## src/rtl/uart_byte_rx.sv

```systemverilog
// uart_byte_rx: 8N1 UART receiver with 2-flop input sync, mid-bit
// sampling, start-glitch rejection and framing-error/break detection.
module uart_byte_rx #(
  parameter int CLK_FREQ = 50_000_000,
  parameter int BAUD     = 115200
) (
  input  logic       i_clk,
  input  logic       i_rst_n,
  input  logic       i_uart_rx,
  output logic [7:0] o_data,
  output logic       o_valid,
  output logic       o_frame_err,
  output logic       o_busy
);

  localparam int CLKS_PER_BIT = (CLK_FREQ + BAUD / 2) / BAUD;
  localparam int HALF         = CLKS_PER_BIT / 2;
  localparam int CW           = $clog2(CLKS_PER_BIT);

  localparam logic [CW-1:0] HALF_END = CW'(HALF - 1);
  localparam logic [CW-1:0] BIT_END  = CW'(CLKS_PER_BIT - 1);

  if (CLKS_PER_BIT < 4) begin : g_bad_baud
    $error("uart_byte_rx: CLKS_PER_BIT must be at least 4");
  end

  typedef enum logic [2:0] {
    IDLE,
    START,
    DATA,
    STOP,
    BRK
  } state_t;

  state_t        state;
  logic          rx_meta;
  logic          rx_s;
  logic [CW-1:0] cnt;
  logic [2:0]    bit_idx;
  logic [7:0]    shreg;

  always_ff @(posedge i_clk or negedge i_rst_n) begin
    if (!i_rst_n) begin
      rx_meta <= 1'b1;
      rx_s    <= 1'b1;
    end else begin
      rx_meta <= i_uart_rx;
      rx_s    <= rx_meta;
    end
  end

  always_ff @(posedge i_clk or negedge i_rst_n) begin
    if (!i_rst_n) begin
      state       <= IDLE;
      cnt         <= '0;
      bit_idx     <= '0;
      shreg       <= '0;
      o_data      <= '0;
      o_valid     <= 1'b0;
      o_frame_err <= 1'b0;
      o_busy      <= 1'b0;
    end else begin
      o_valid     <= 1'b0;
      o_frame_err <= 1'b0;
      case (state)
        IDLE: begin
          cnt     <= '0;
          bit_idx <= '0;
          if (!rx_s) begin
            state  <= START;
            o_busy <= 1'b1;
          end else begin
            o_busy <= 1'b0;
          end
        end
        START: begin
          if (cnt == HALF_END) begin
            cnt <= '0;
            if (rx_s) begin
              state  <= IDLE;
              o_busy <= 1'b0;
            end else begin
              state <= DATA;
            end
          end else begin
            cnt <= cnt + 1'b1;
          end
        end
        DATA: begin
          if (cnt == BIT_END) begin
            cnt            <= '0;
            shreg[bit_idx] <= rx_s;
            bit_idx        <= bit_idx + 3'd1;
            if (bit_idx == 3'd7) state <= STOP;
          end else begin
            cnt <= cnt + 1'b1;
          end
        end
        STOP: begin
          if (cnt == BIT_END) begin
            cnt <= '0;
            if (rx_s) begin
              // Leave half a bit early so a following start edge is seen.
              state   <= IDLE;
              o_busy  <= 1'b0;
              o_data  <= shreg;
              o_valid <= 1'b1;
            end else begin
              state       <= BRK;
              o_frame_err <= 1'b1;
            end
          end else begin
            cnt <= cnt + 1'b1;
          end
        end
        BRK: begin
          cnt <= '0;
          if (rx_s) begin
            state  <= IDLE;
            o_busy <= 1'b0;
          end
        end
        default: begin
          state   <= IDLE;
          cnt     <= '0;
          bit_idx <= '0;
          o_busy  <= 1'b0;
        end
      endcase
    end
  end

endmodule
```

## config.mk

```make
export PLATFORM = asap7
export DESIGN_NAME = uart_byte_rx
export DESIGN_NICKNAME = d
export VERILOG_FILES = /design/src/rtl/uart_byte_rx.sv
export SDC_FILE = /design/constraint.sdc
export NUM_CORES = 1
export LEC_CHECK = 0
export BUFFER_PORTS_ARGS = -buffer_cell BUFx4_ASAP7_75t_R
export CORE_MARGIN = 1
export CORE_UTILIZATION = 54
export CORNER = BC
export DETAILED_ROUTE_END_ITERATION = 16
export PLACE_DENSITY = 0.74
export SETUP_SLACK_MARGIN = 40.0
export SLEW_MARGIN = 20
export SYNTH_ARGS = -nofsm -noshare
export SYNTH_HDL_FRONTEND = slang
export SYNTH_SLANG_ARGS = --single-unit
export TNS_END_PERCENT = 50
```

## constraint.sdc

```tcl
# times in ps, capacitances in fF
create_clock -name i_clk -period 300 [get_ports i_clk]
set_clock_uncertainty 20 [all_clocks]
set_input_delay 60 -clock i_clk [delete_from_list [all_inputs] [get_ports i_clk]]
set_output_delay 60 -clock i_clk [all_outputs]
set_load 2 [all_outputs]
```

==> results of run 1 <==
worst max-delay path by stage:
stage / from / end / slack (ps) / depth (start not counted)
final: state[1]$_DFFE_PN0P_ / o_data[5]$_DFFE_PN0P_ / 57 / 4
after global routing: state[1]$_DFFE_PN0P_ / o_data[2]$_DFFE_PN0P_ / 51 / 4
after CTS: state[1]$_DFFE_PN0P_ / o_data[5]$_DFFE_PN0P_ / 60 / 4
after detailed placement: state[1]$_DFFE_PN0P_ / o_data[5]$_DFFE_PN0P_ / 62 / 4
after global placement: state[1]$_DFFE_PN0P_ / o_data[5]$_DFFE_PN0P_ / 65 / 4
after floorplan: cnt[0]$_DFF_PN0_ / cnt[8]$_DFF_PN0_ / 85 / 6
metrics by stage:
step                      cell area, um^2  hold slack, ps  total power, uW  setup slack [ps]
after floorplan                      29.1            10.8              115              85.4
after global placement               31.0            11.0              120              65.3
after detailed placement             31.0            11.9              120              62.4
after CTS                            31.8            2.14              233              60.0
after global routing                 31.8           0.277              239              50.8
final                                31.8            2.78              232              57.5
state kept, by name (all words and copies together), names as in the netlist:
| name | flops |
|---|---|
| cnt | 9 |
| o_valid | 1 |
| bit_idx | 3 |
| o_busy | 1 |
| rx_s | 1 |
| state | 3 |
| o_data | 8 |
| rx_meta | 1 |
| o_frame_err | 1 |
| shreg | 8 |
power groups by stage:
| stage | sequential, uW | clock (uW) | combinational (uW) |
|---|---|---|---|
| 2_1_floorplan | 110 | 0 | 5.38 |
| 3_3_place_gp | 110 | 0 | 9.17 |
| 3_5_place_dp | 110 | 0 | 9.17 |
| 4_1_cts | 107 | 117 | 9.18 |
| 5_1_grt | 107 | 122 | 10.2 |
| 6_report | 107 | 116 | 9.34 |
metal layers:
metal	vias up	global-route usage [%]	share of wire, %	wire length [um]
M1	693	-	-	-
M5	0	2.35	2.6	11
M3	84	13.7	52	220
M4	15	1.77	5.9	25
M6	0	0	0	0
M2	1000	15.2	39	167
M7	-	0	0	0
synth_stat cells (all sizes together):
cell       count  share of area [%]
AND2          10                4.0
AND3          12                3.8
AND4           8                3.1
AND5           3                1.3
AO21           9                2.9
AO221          1               0.58
AO32           1               0.42
AOI21          1               0.42
AOI211         2                1.3
BUF            7                3.3
DFFASRHQN     36                 49
INV           27                4.4
NAND2         21                6.7
NOR2           6                1.9
OA21          15                5.6
OA211          1               0.42
OAI21          5                2.1
OR2            6                1.9
OR3            6                1.9
OR4            4                1.5
OR5            4                1.7
TIEHI          1               0.16
XOR2           2                1.2
cells by family after synthesis:
group           Yosys count
xor+xnor                  2
other cells               1
buf+inv                  34
flops                    36
compound gates           35
simple gates             80
area by class of cell:
| type | instances | area, um^2 | share of cell area (%) |
|---|---|---|---|
| Timing Repair Buffer | 13 | 1.33 | 4.17 |
| Clock buffer | 7 | 0.714 | 2.25 |
| Inverter | 27 | 1.21 | 3.80 |
| Clock inverter | 1 | 0.0729 | 0.229 |
| Tap cell | 52 | 1.52 | 4.77 |
| Tie cell | 36 | 1.57 | 4.95 |
| Multi-Input combinational cell | 117 | 11.8 | 36.9 |
| Sequential cell | 36 | 13.6 | 42.9 |
==> run_results.csv, run 1 <==
group,metric,value,unit
run_status,status,"finished clean",
power_and_ir_drop,p_sw,71.2,uW
floorplanning,row_count,26,
power_and_ir_drop,power_frac_comb,4.0,%
power_and_ir_drop,power_per_cell_area,7300,nW/um^2
critical_path,timing.critical_path.max_delay_family,"simple AND/OR/NAND/NOR gates",
critical_path,r2r_slack,57,ps
hold_path,hold_path_class,"input port to flip-flop",
critical_path,worstReg2RegEnd,"o_data[5]$_DFFE_PN0P_",
clock_network,postCtsHoldBufs,0,
global_routing,largest_net_degree_at_the_start_of_global_routing,37,
critical_path,worstSetupEndpointType,"flip-flop",
timing,report.final.hold_viol_count,0,
hold_path,whs_endpoint,"rx_meta$_DFF_PN1_",
timing,worst_slew_pin_slew,107,ps
critical_path,r2r_cells,4,
timing,final_period_minus_worst_setup_slack,243,ps
detailed_routing,avgRoutedWirePerCell,1.47,um
place,place_hpwl,312,um
critical_path,cp_data_required_time,306,ps
final_layout,finalNetCount,239,
power_and_ir_drop,switching_share,30.7,%
clock_network,cts_inserted_buffers,5,
synthesis,largest_family_of_logic_cells_by_synthesized_area,"simple AND/OR/NAND/NOR gates",
final_layout,final_cell_mix,"DFFASRHQNx1 (36), TIEHIx1 (36), INVx1 (25), NAND2x1 (21), OA21x2 (15)",
timing,setup_viol,0,
synthesis,synthesis.instances,188,
final_layout,post_route_cells_drive_above_1_share,26.2,%
critical_path,cell_breakdown_of_the_critical_path,"INVx2 > AND3x1 > AND4x1 > OA21x2",
floorplanning,fp.dieH,9.15,um
final_layout,antenna_cells,0,
detailed_routing,firstDrtPassIters,3,
critical_path,largest_fanout_on_the_critical_path,17,
timing,max_freq,4120,MHz
hold_path,start_point_of_the_worst_hold_path,"i_uart_rx",
power_and_ir_drop,pwr-share-seq,46.0,%
synthesis,synth_fa_ha_area_share,0,%
synthesis,fraction_of_synthesized_cell_area_in_xor_and_xnor_cells,1.16,%
power_and_ir_drop,internal-power,161,uW
final_layout,syn_to_final_growth,15.4,%
timing,slew_viol_final,0,
detailed_routing,drtIter0Drc,54,
synthesis,synth-seq-area-share,49.5,%
floorplanning,die_w,9.15,um
synthesis,area_share_of_and_or_nand_nor_cells_after_synthesis,27.8,%
critical_path,worst-endpoint-arrival,249,ps
critical_path,startpoint_type_of_the_worst_setup_path,"flip-flop",
clock_network,worstSkewPairLatency,38,ps
place,place.detailed.instances,281,
clock_network,post_cts.repair.setup_buffers,0,
floorplanning,top_level_ports,14,
clock_network,tritoncts_sinks,36,
detailed_routing,detail_route.drc_violations,0,
clock_network,clock_tree_from_tritoncts,"done",
global_routing,grt_pass1_vias,1669,
synthesis,synth-compound-area-share,13.7,%
critical_path,timing.setup.critical_path_class,"flip-flop to flip-flop",
timing,setup-tns-final,0,ps
power_and_ir_drop,ir_drop,1.49,mV
critical_path,cp_slowest_stage_delay,66,ps
timing,relSlewSlack,66.5,%
global_routing,grt.overflow.total,0,
synthesis,synthesized_area,27.6,um^2
clock_network,clk_pin_slew_worst_paths,24,ps
floorplanning,core_region_area,49.7,um^2
clock_network,clk_root_buffer_cell,"BUFx2",
clock_network,max-clock-path-buffers,2,
floorplanning,initial_utilization,55.5,%
final_layout,fillCellCount,285,
detailed_routing,via_per_inst,6.20,
timing,rsz_0062_raised_after_global_routing,"no",
timing,layout_worst_path_cycle_share,80.8,%
critical_path,worstReg2RegStart,"state[1]$_DFFE_PN0P_",
power_and_ir_drop,static-leakage-power,0.0162,uW
critical_path,timing.critical_path.slowest_stage_cell,"DFFASRHQNx1",
place,place_congestion,0.502,
final_layout,instances_no_fill,289,
clock_network,cts_max_level,2,
global_routing,grt_total_usage,6.77,%
detailed_routing,detailroute.via_count,1792,
hold_path,hold_depth,1,
power_and_ir_drop,power_frac_clock,50.0,%
synthesis,synthesis.area_per_instance,0.147,um^2
detailed_routing,ant_nets,0,
synthesis,netlist-cell-type-count,32,
synthesis,synth-seq-cells,36,
final_layout,finish.utilization,64.1,%
synthesis,synthesis.yosys.warnings,1,
global_routing,wire_length_of_the_first_global_routing_pass,743,um
clock_network,ctsResizeCount,0,
floorplanning,die_area,83.6,um^2
critical_path,critical_path_buf_inv_count,1,
flow_run,drv.max_cap_violation_count,0,
place,io_buffer_count,13,
detailed_routing,finalWirelength,424,um
Power figures use the tool's default switching activity.
==> run 2, diff against run 1 <==
- PLACE_DENSITY: 0.74 -> 0.77
- clock period: 300 -> 203 ps (I/O delays scaled with it)
==> run_results.csv, run 2 (synthesized netlist as in run 1, its figures left out) <==
group,metric,value,unit
detailed_routing,via_per_inst,6.03,
detailed_routing,ant_nets,0,
floorplanning,core_region_area,49.7,um^2
place,io_buffer_count,13,
timing,worst_slew_pin_slew,72.3,ps
global_routing,largest_net_degree_at_the_start_of_global_routing,37,
final_layout,largest_reg_flops,9,
power_and_ir_drop,ir_drop,2.37,mV
global_routing,grt_total_usage,7.47,%
final_layout,antenna_cells,0,
final_layout,reg_top3,"cnt: 9 flops, o_data: 8 flops, shreg: 8 flops",
floorplanning,row_count,26,
run_status,violations,"negative setup slack",
global_routing,grt_pass1_vias,1817,
clock_network,tritoncts_sinks,36,
final_layout,post_route_cells_drive_above_1_share,36.5,%
timing,relSlewSlack,77.4,%
power_and_ir_drop,power_per_cell_area,9710,nW/um^2
timing,setup_viol,8,
detailed_routing,m4WireLength,38,um
critical_path,startpoint_type_of_the_worst_setup_path,"flip-flop",
detailed_routing,detail_route.drc_violations,0,
final_layout,finalNetCount,273,
global_routing,wire_length_of_the_first_global_routing_pass,815,um
timing,slew_viol_final,0,
critical_path,timing.critical_path.slowest_stage_cell,"DFFASRHQNx1",
place,place_hpwl,339,um
floorplanning,die_w,9.15,um
run_status,status,"finished, violations left",
critical_path,worstSetupEndpointType,"flip-flop",
timing,rsz_0062_raised_after_global_routing,"yes",
final_layout,final_cell_mix,"DFFASRHQNx1 (36), TIEHIx1 (36), INVx1 (24), BUFx3 (24), NAND2x1 (21)",
critical_path,cell_breakdown_of_the_critical_path,"INVx1 > OR5x1 > OR4x2 > OR3x1 > AND2x4",
final_layout,top_register,"cnt",
power_and_ir_drop,static-leakage-power,0.0215,uW
hold_path,hold_path_class,"input port to asynchronous set/reset pin",
clock_network,clock_tree_from_tritoncts,"done",
clock_network,cts_max_level,2,
clock_network,clk_root_buffer_cell,"BUFx2",
final_layout,fillCellCount,281,
floorplanning,top_level_ports,14,
detailed_routing,detailroute.wirelength.m3,251,um
timing,timing.final.ws_setup,-3.89,ps
timing,worst_hold_slack,1.22,ps
timing,max_freq,4830,MHz
global_routing,grt.overflow.total,0,
floorplanning,initial_utilization,55.5,%
timing,layout_worst_path_cycle_share,102,%
floorplanning,fp.dieH,9.15,um
power_and_ir_drop,power.total,343,uW
final_layout,syn_to_final_growth,28.0,%
flow_run,drv.max_cap_violation_count,0,
critical_path,cp_slowest_stage_delay,52,ps
timing,final_period_minus_worst_setup_slack,207,ps
floorplanning,die_area,83.6,um^2
critical_path,largest_fanout_on_the_critical_path,6,
detailed_routing,detailroute.via_count,1948,
detailed_routing,avgRoutedWirePerCell,1.47,um
critical_path,worst-endpoint-arrival,224,ps
timing,report.final.hold_viol_count,0,
detailed_routing,firstDrtPassIters,2,
clock_network,cts_inserted_buffers,5,
clock_network,clk_pin_slew_worst_paths,27,ps
critical_path,critical_path_buf_inv_count,1,
critical_path,cp_data_required_time,220,ps
place,place_congestion,0.501,
detailed_routing,finalWirelength,475,um
detailed_routing,wl_m2,175,um
critical_path,timing.critical_path.max_delay_family,"simple AND/OR/NAND/NOR gates",
critical_path,timing.setup.critical_path_class,"flip-flop to flip-flop",
detailed_routing,drtIter0Drc,21,
clock_network,max-clock-path-buffers,2,
clock_network,worstSkewPairLatency,39,ps
detailed_routing,top_signal_layer_used,"M5",
==> run 2: cell types whose count changed in the layout (fill, tap and decap cells not counted), sizes merged <==
cell  previous run  this run
BUF             20        52
INV             28        29
OA21            15        16
==> run 2: final cells by class <==
cell class                 instances  area (um^2)  area share, %
sequential                        36         13.6           38.7
multi-input combinational        118         11.9           33.7
timing repair buffer              46         4.68           13.3
tie                               36         1.57           4.46
tap                               52         1.52           4.30
inverter                          27         1.22           3.47
clock buffer                       6        0.598           1.69
clock inverter                     2        0.160          0.455
==> run 2: metrics by stage <==
stage / TNS, ps / worst slack (ps) / std cells / util [%] / cell area [um^2]
floorplan: -13.9 / -10.3 / 223 / - / 29.1
global placement: 0 / 1.04 / 304 / 66.9 / 33.2
detailed placement: -2.88 / -1.14 / 304 / 66.9 / 33.2
CTS: -6.83 / -2.10 / 321 / 70.6 / 35.1
global route: -75.3 / -7.43 / 323 / 71.1 / 35.3
finish: -15.5 / -3.89 / 323 / 71.1 / 35.3
==> run 2: layer usage <==
layer / vias up / GRT usage [%]
M7: - / 0
M4: 14 / 2.16
M3: 92 / 15.8
M5: 0 / 2.10
M2: 1079 / 16.2
M6: 0 / 0
M1: 763 / -
==> run 2: power by group <==
part	leakage, uW	internal (uW)	switching (uW)
clock	0.000560	72.5	96.6
combinational	0.0172	2.79	13.7
sequential	0.00374	157	0.350
total	0.0215	232	111
==> run 2: worst register-to-register path, stage by stage, from the launching register on <==
cell,delay [ps]
DFFASRHQNx1,52
INVx1,11
OR5x1,38
OR4x2,44
OR3x1,25
AND2x4,14
==> run 2: what timing repair did <==
item,4_1_cts,5_1_grt
setup buffers,4,1
hold buffers,3,0
resized for setup,17,1
pin swaps,22,14
hold endpoints to repair,35,0
cloned,2,1
endpoints found under the setup margin,45,45
==> run 2: path summary, 6_finish.rpt <==
kind / slack (ps) / depth (start not counted) / from / to
max: -4 / 5 / cnt[3]$_DFF_PN0_ / shreg[4]$_DFFE_PN0P_
min: 1 / 2 / i_rst_n / state[0]$_DFFE_PN0P_
max reg2reg: -4 / 5 / cnt[3]$_DFF_PN0_ / shreg[4]$_DFFE_PN0P_
min reg2reg: 12 / 1 / rx_meta$_DFF_PN1_ / rx_s$_DFF_PN1_
max in group asynchronous: 120 / 2 / i_rst_n / rx_meta$_DFF_PN1_
min in group i_clk: 7 / 3 / i_uart_rx / rx_meta$_DFF_PN1_
==> run 3, diff against run 2 <==
- PLACE_DENSITY: 0.77 -> 0.74
- clock period: 203 -> 220 ps (I/O delays scaled with it)
==> run_results.csv, run 3 (synthesized netlist as in run 1, its figures left out) <==
group,metric,value,unit
global_routing,grt.overflow.total,0,
final_layout,final_cell_mix,"DFFASRHQNx1 (36), TIEHIx1 (36), BUFx3 (25), INVx1 (24), NAND2x1 (21)",
detailed_routing,via_per_inst,6.06,
critical_path,cp_data_required_time,236,ps
detailed_routing,drtIter0Drc,22,
place,pre_cts_ws,9.16,ps
final_layout,syn_to_final_growth,26.1,%
place,io_buffer_count,13,
clock_network,clock_tree_from_tritoncts,"done",
timing,relSlewSlack,75.8,%
floorplanning,die_w,9.15,um
final_layout,fillCellCount,266,
critical_path,largest_fanout_on_the_critical_path,6,
critical_path,cell_breakdown_of_the_critical_path,"OR5x1 > OR4x2 > OR3x1 > AND2x4",
critical_path,timing.setup.critical_path_class,"flip-flop to flip-flop",
clock_network,cts_max_level,2,
final_layout,multi_input_area,11.8,um^2
timing,setup_viol,0,
detailed_routing,finalWirelength,463,um
global_routing,grt_pass1_vias,1796,
detailed_routing,wl_m2,171,um
critical_path,startpoint_type_of_the_worst_setup_path,"flip-flop",
timing,timing.final.ws_setup,11.6,ps
critical_path,worstReg2RegStart,"cnt[0]$_DFF_PN0_",
detailed_routing,avgRoutedWirePerCell,1.44,um
critical_path,cp_slowest_stage_delay,56,ps
detailed_routing,m4WireLength,37,um
timing,max_freq,4800,MHz
clock_network,worstSkewPairLatency,38,ps
place,place.detailed.instances,296,
timing,rsz_0062_raised_after_global_routing,"yes",
critical_path,r2r_slack,12,ps
critical_path,worstSetupEndpointType,"flip-flop",
critical_path,worst-endpoint-arrival,225,ps
floorplanning,fp.dieH,9.15,um
final_layout,largest_reg_flops,9,
power_and_ir_drop,power_per_cell_area,8740,nW/um^2
place,place_congestion,0.524,
run_status,status,"finished clean",
timing,final_period_minus_worst_setup_slack,208,ps
global_routing,largest_net_degree_at_the_start_of_global_routing,37,
flow_run,drv.max_cap_violation_count,0,
final_layout,finish.utilization,70.0,%
detailed_routing,detailroute.wirelength.m3,246,um
timing,worst_slew_pin_slew,77.5,ps
floorplanning,initial_utilization,55.5,%
final_layout,reg_top3,"cnt: 9 flops, o_data: 8 flops, shreg: 8 flops",
clock_network,clk_pin_slew_worst_paths,25,ps
final_layout,register_area,13.6,um^2
final_layout,instances_no_fill,321,
detailed_routing,firstDrtPassIters,2,
timing,setup-tns-final,0,ps
final_layout,top_register,"cnt",
detailed_routing,detail_route.drc_violations,0,
floorplanning,top_level_ports,14,
timing,slew_viol_final,0,
floorplanning,core_region_area,49.7,um^2
timing,report.final.hold_viol_count,0,
hold_path,hold_path_class,"input port to asynchronous set/reset pin",
critical_path,worstReg2RegEnd,"shreg[4]$_DFFE_PN0P_",
final_layout,antenna_cells,0,
global_routing,grt_total_usage,7.11,%
clock_network,tritoncts_sinks,36,
clock_network,cts_inserted_buffers,5,
global_routing,wire_length_of_the_first_global_routing_pass,783,um
clock_network,clk_root_buffer_cell,"BUFx2",
detailed_routing,ant_nets,0,
place,place_hpwl,321,um
final_layout,finalNetCount,271,
clock_network,max-clock-path-buffers,2,
detailed_routing,detailroute.via_count,1944,
power_and_ir_drop,static-leakage-power,0.0206,uW
timing,layout_worst_path_cycle_share,94.7,%
power_and_ir_drop,ir_drop,3.00,mV
critical_path,r2r_cells,4,
floorplanning,row_count,26,
timing,worst_hold_slack,4.54,ps
final_layout,post_route_cells_drive_above_1_share,36.1,%
critical_path,timing.critical_path.max_delay_family,"simple AND/OR/NAND/NOR gates",
critical_path,critical_path_buf_inv_count,0,
floorplanning,die_area,83.6,um^2
critical_path,timing.critical_path.slowest_stage_cell,"DFFASRHQNx1",
## run 3: cell types whose count changed in the layout (fill, tap and decap cells not counted)
cell    delta
INVx3      -1
BUFx2      +1
OA21x2     -1
BUFx8      +1
BUFx4f    -11
BUFx4     +11
BUFx3      +1
BUFx6f     -2
BUFx12     -1
## run 3: per-layer routing
layer | vias to the layer above | global-route usage [%] | share of wire [%]
M6 | 0 | 0 | 0
M7 | - | 0 | 0
M1 | 757 | - | -
M4 | 11 | 1.96 | 8.0
M5 | 0 | 1.70 | 1.7
M2 | 1078 | 15.6 | 37
M3 | 98 | 15.1 | 53
## run 3: worst max path at each step
stage / endpoint / startpoint / cells past startpoint / slack (ps)
after detailed placement: shreg[4]$_DFFE_PN0P_ / cnt[3]$_DFF_PN0_ / 5 / 9
after global routing: shreg[4]$_DFFE_PN0P_ / cnt[0]$_DFF_PN0_ / 4 / 7
after floorplan: cnt[8]$_DFF_PN0_ / cnt[2]$_DFF_PN0_ / 5 / 7
after CTS: shreg[4]$_DFFE_PN0P_ / cnt[0]$_DFF_PN0_ / 4 / 13
after global placement: shreg[4]$_DFFE_PN0P_ / cnt[3]$_DFF_PN0_ / 5 / 13
final: shreg[4]$_DFFE_PN0P_ / cnt[0]$_DFF_PN0_ / 4 / 12
## run 3: repair_timing
item | CTS | global route
hold endpoints to repair | 35 | 0
gates cloned | 2 | 0
hold buffers | 3 | 0
gates resized for setup | 6 | 0
setup endpoints to repair | 34 | 34
setup buffers | 9 | 3
pin swaps | 13 | 3
## run 3: final cells by class
cell class / instances / area share [%]
inverter: 27 / 3.52
timing repair buffer: 45 / 12.4
tie: 36 / 4.53
multi-input combinational: 117 / 33.9
tap: 52 / 4.36
sequential: 36 / 39.3
clock buffer: 7 / 1.76
clock inverter: 1 / 0.252
## run 3: report_power, final
| group | internal (uW) | total, uW | leakage [uW] | switching [uW] |
|---|---|---|---|---|
| sequential | 145 | 145 | 0.00374 | 0.303 |
| combinational | 2.57 | 15.2 | 0.0164 | 12.6 |
| clock | 59.8 | 144 | 0.000478 | 83.8 |
| total | 207 | 304 | 0.0206 | 96.7 |
## run 3: worst reg2reg max path: cells and delay by family (launching register included)
| family | cells | stage delay (ps) |
|---|---|---|
| DFF | 1 | 56 |
| and+or+nand+nor | 4 | 130 |
## run 3: metrics by stage
step	power [uW]	area [um^2]
2_1_floorplan	157	29.1
3_3_place_gp	164	32.4
3_5_place_dp	164	32.4
4_1_cts	305	34.4
5_1_grt	313	34.8
6_report	304	34.8
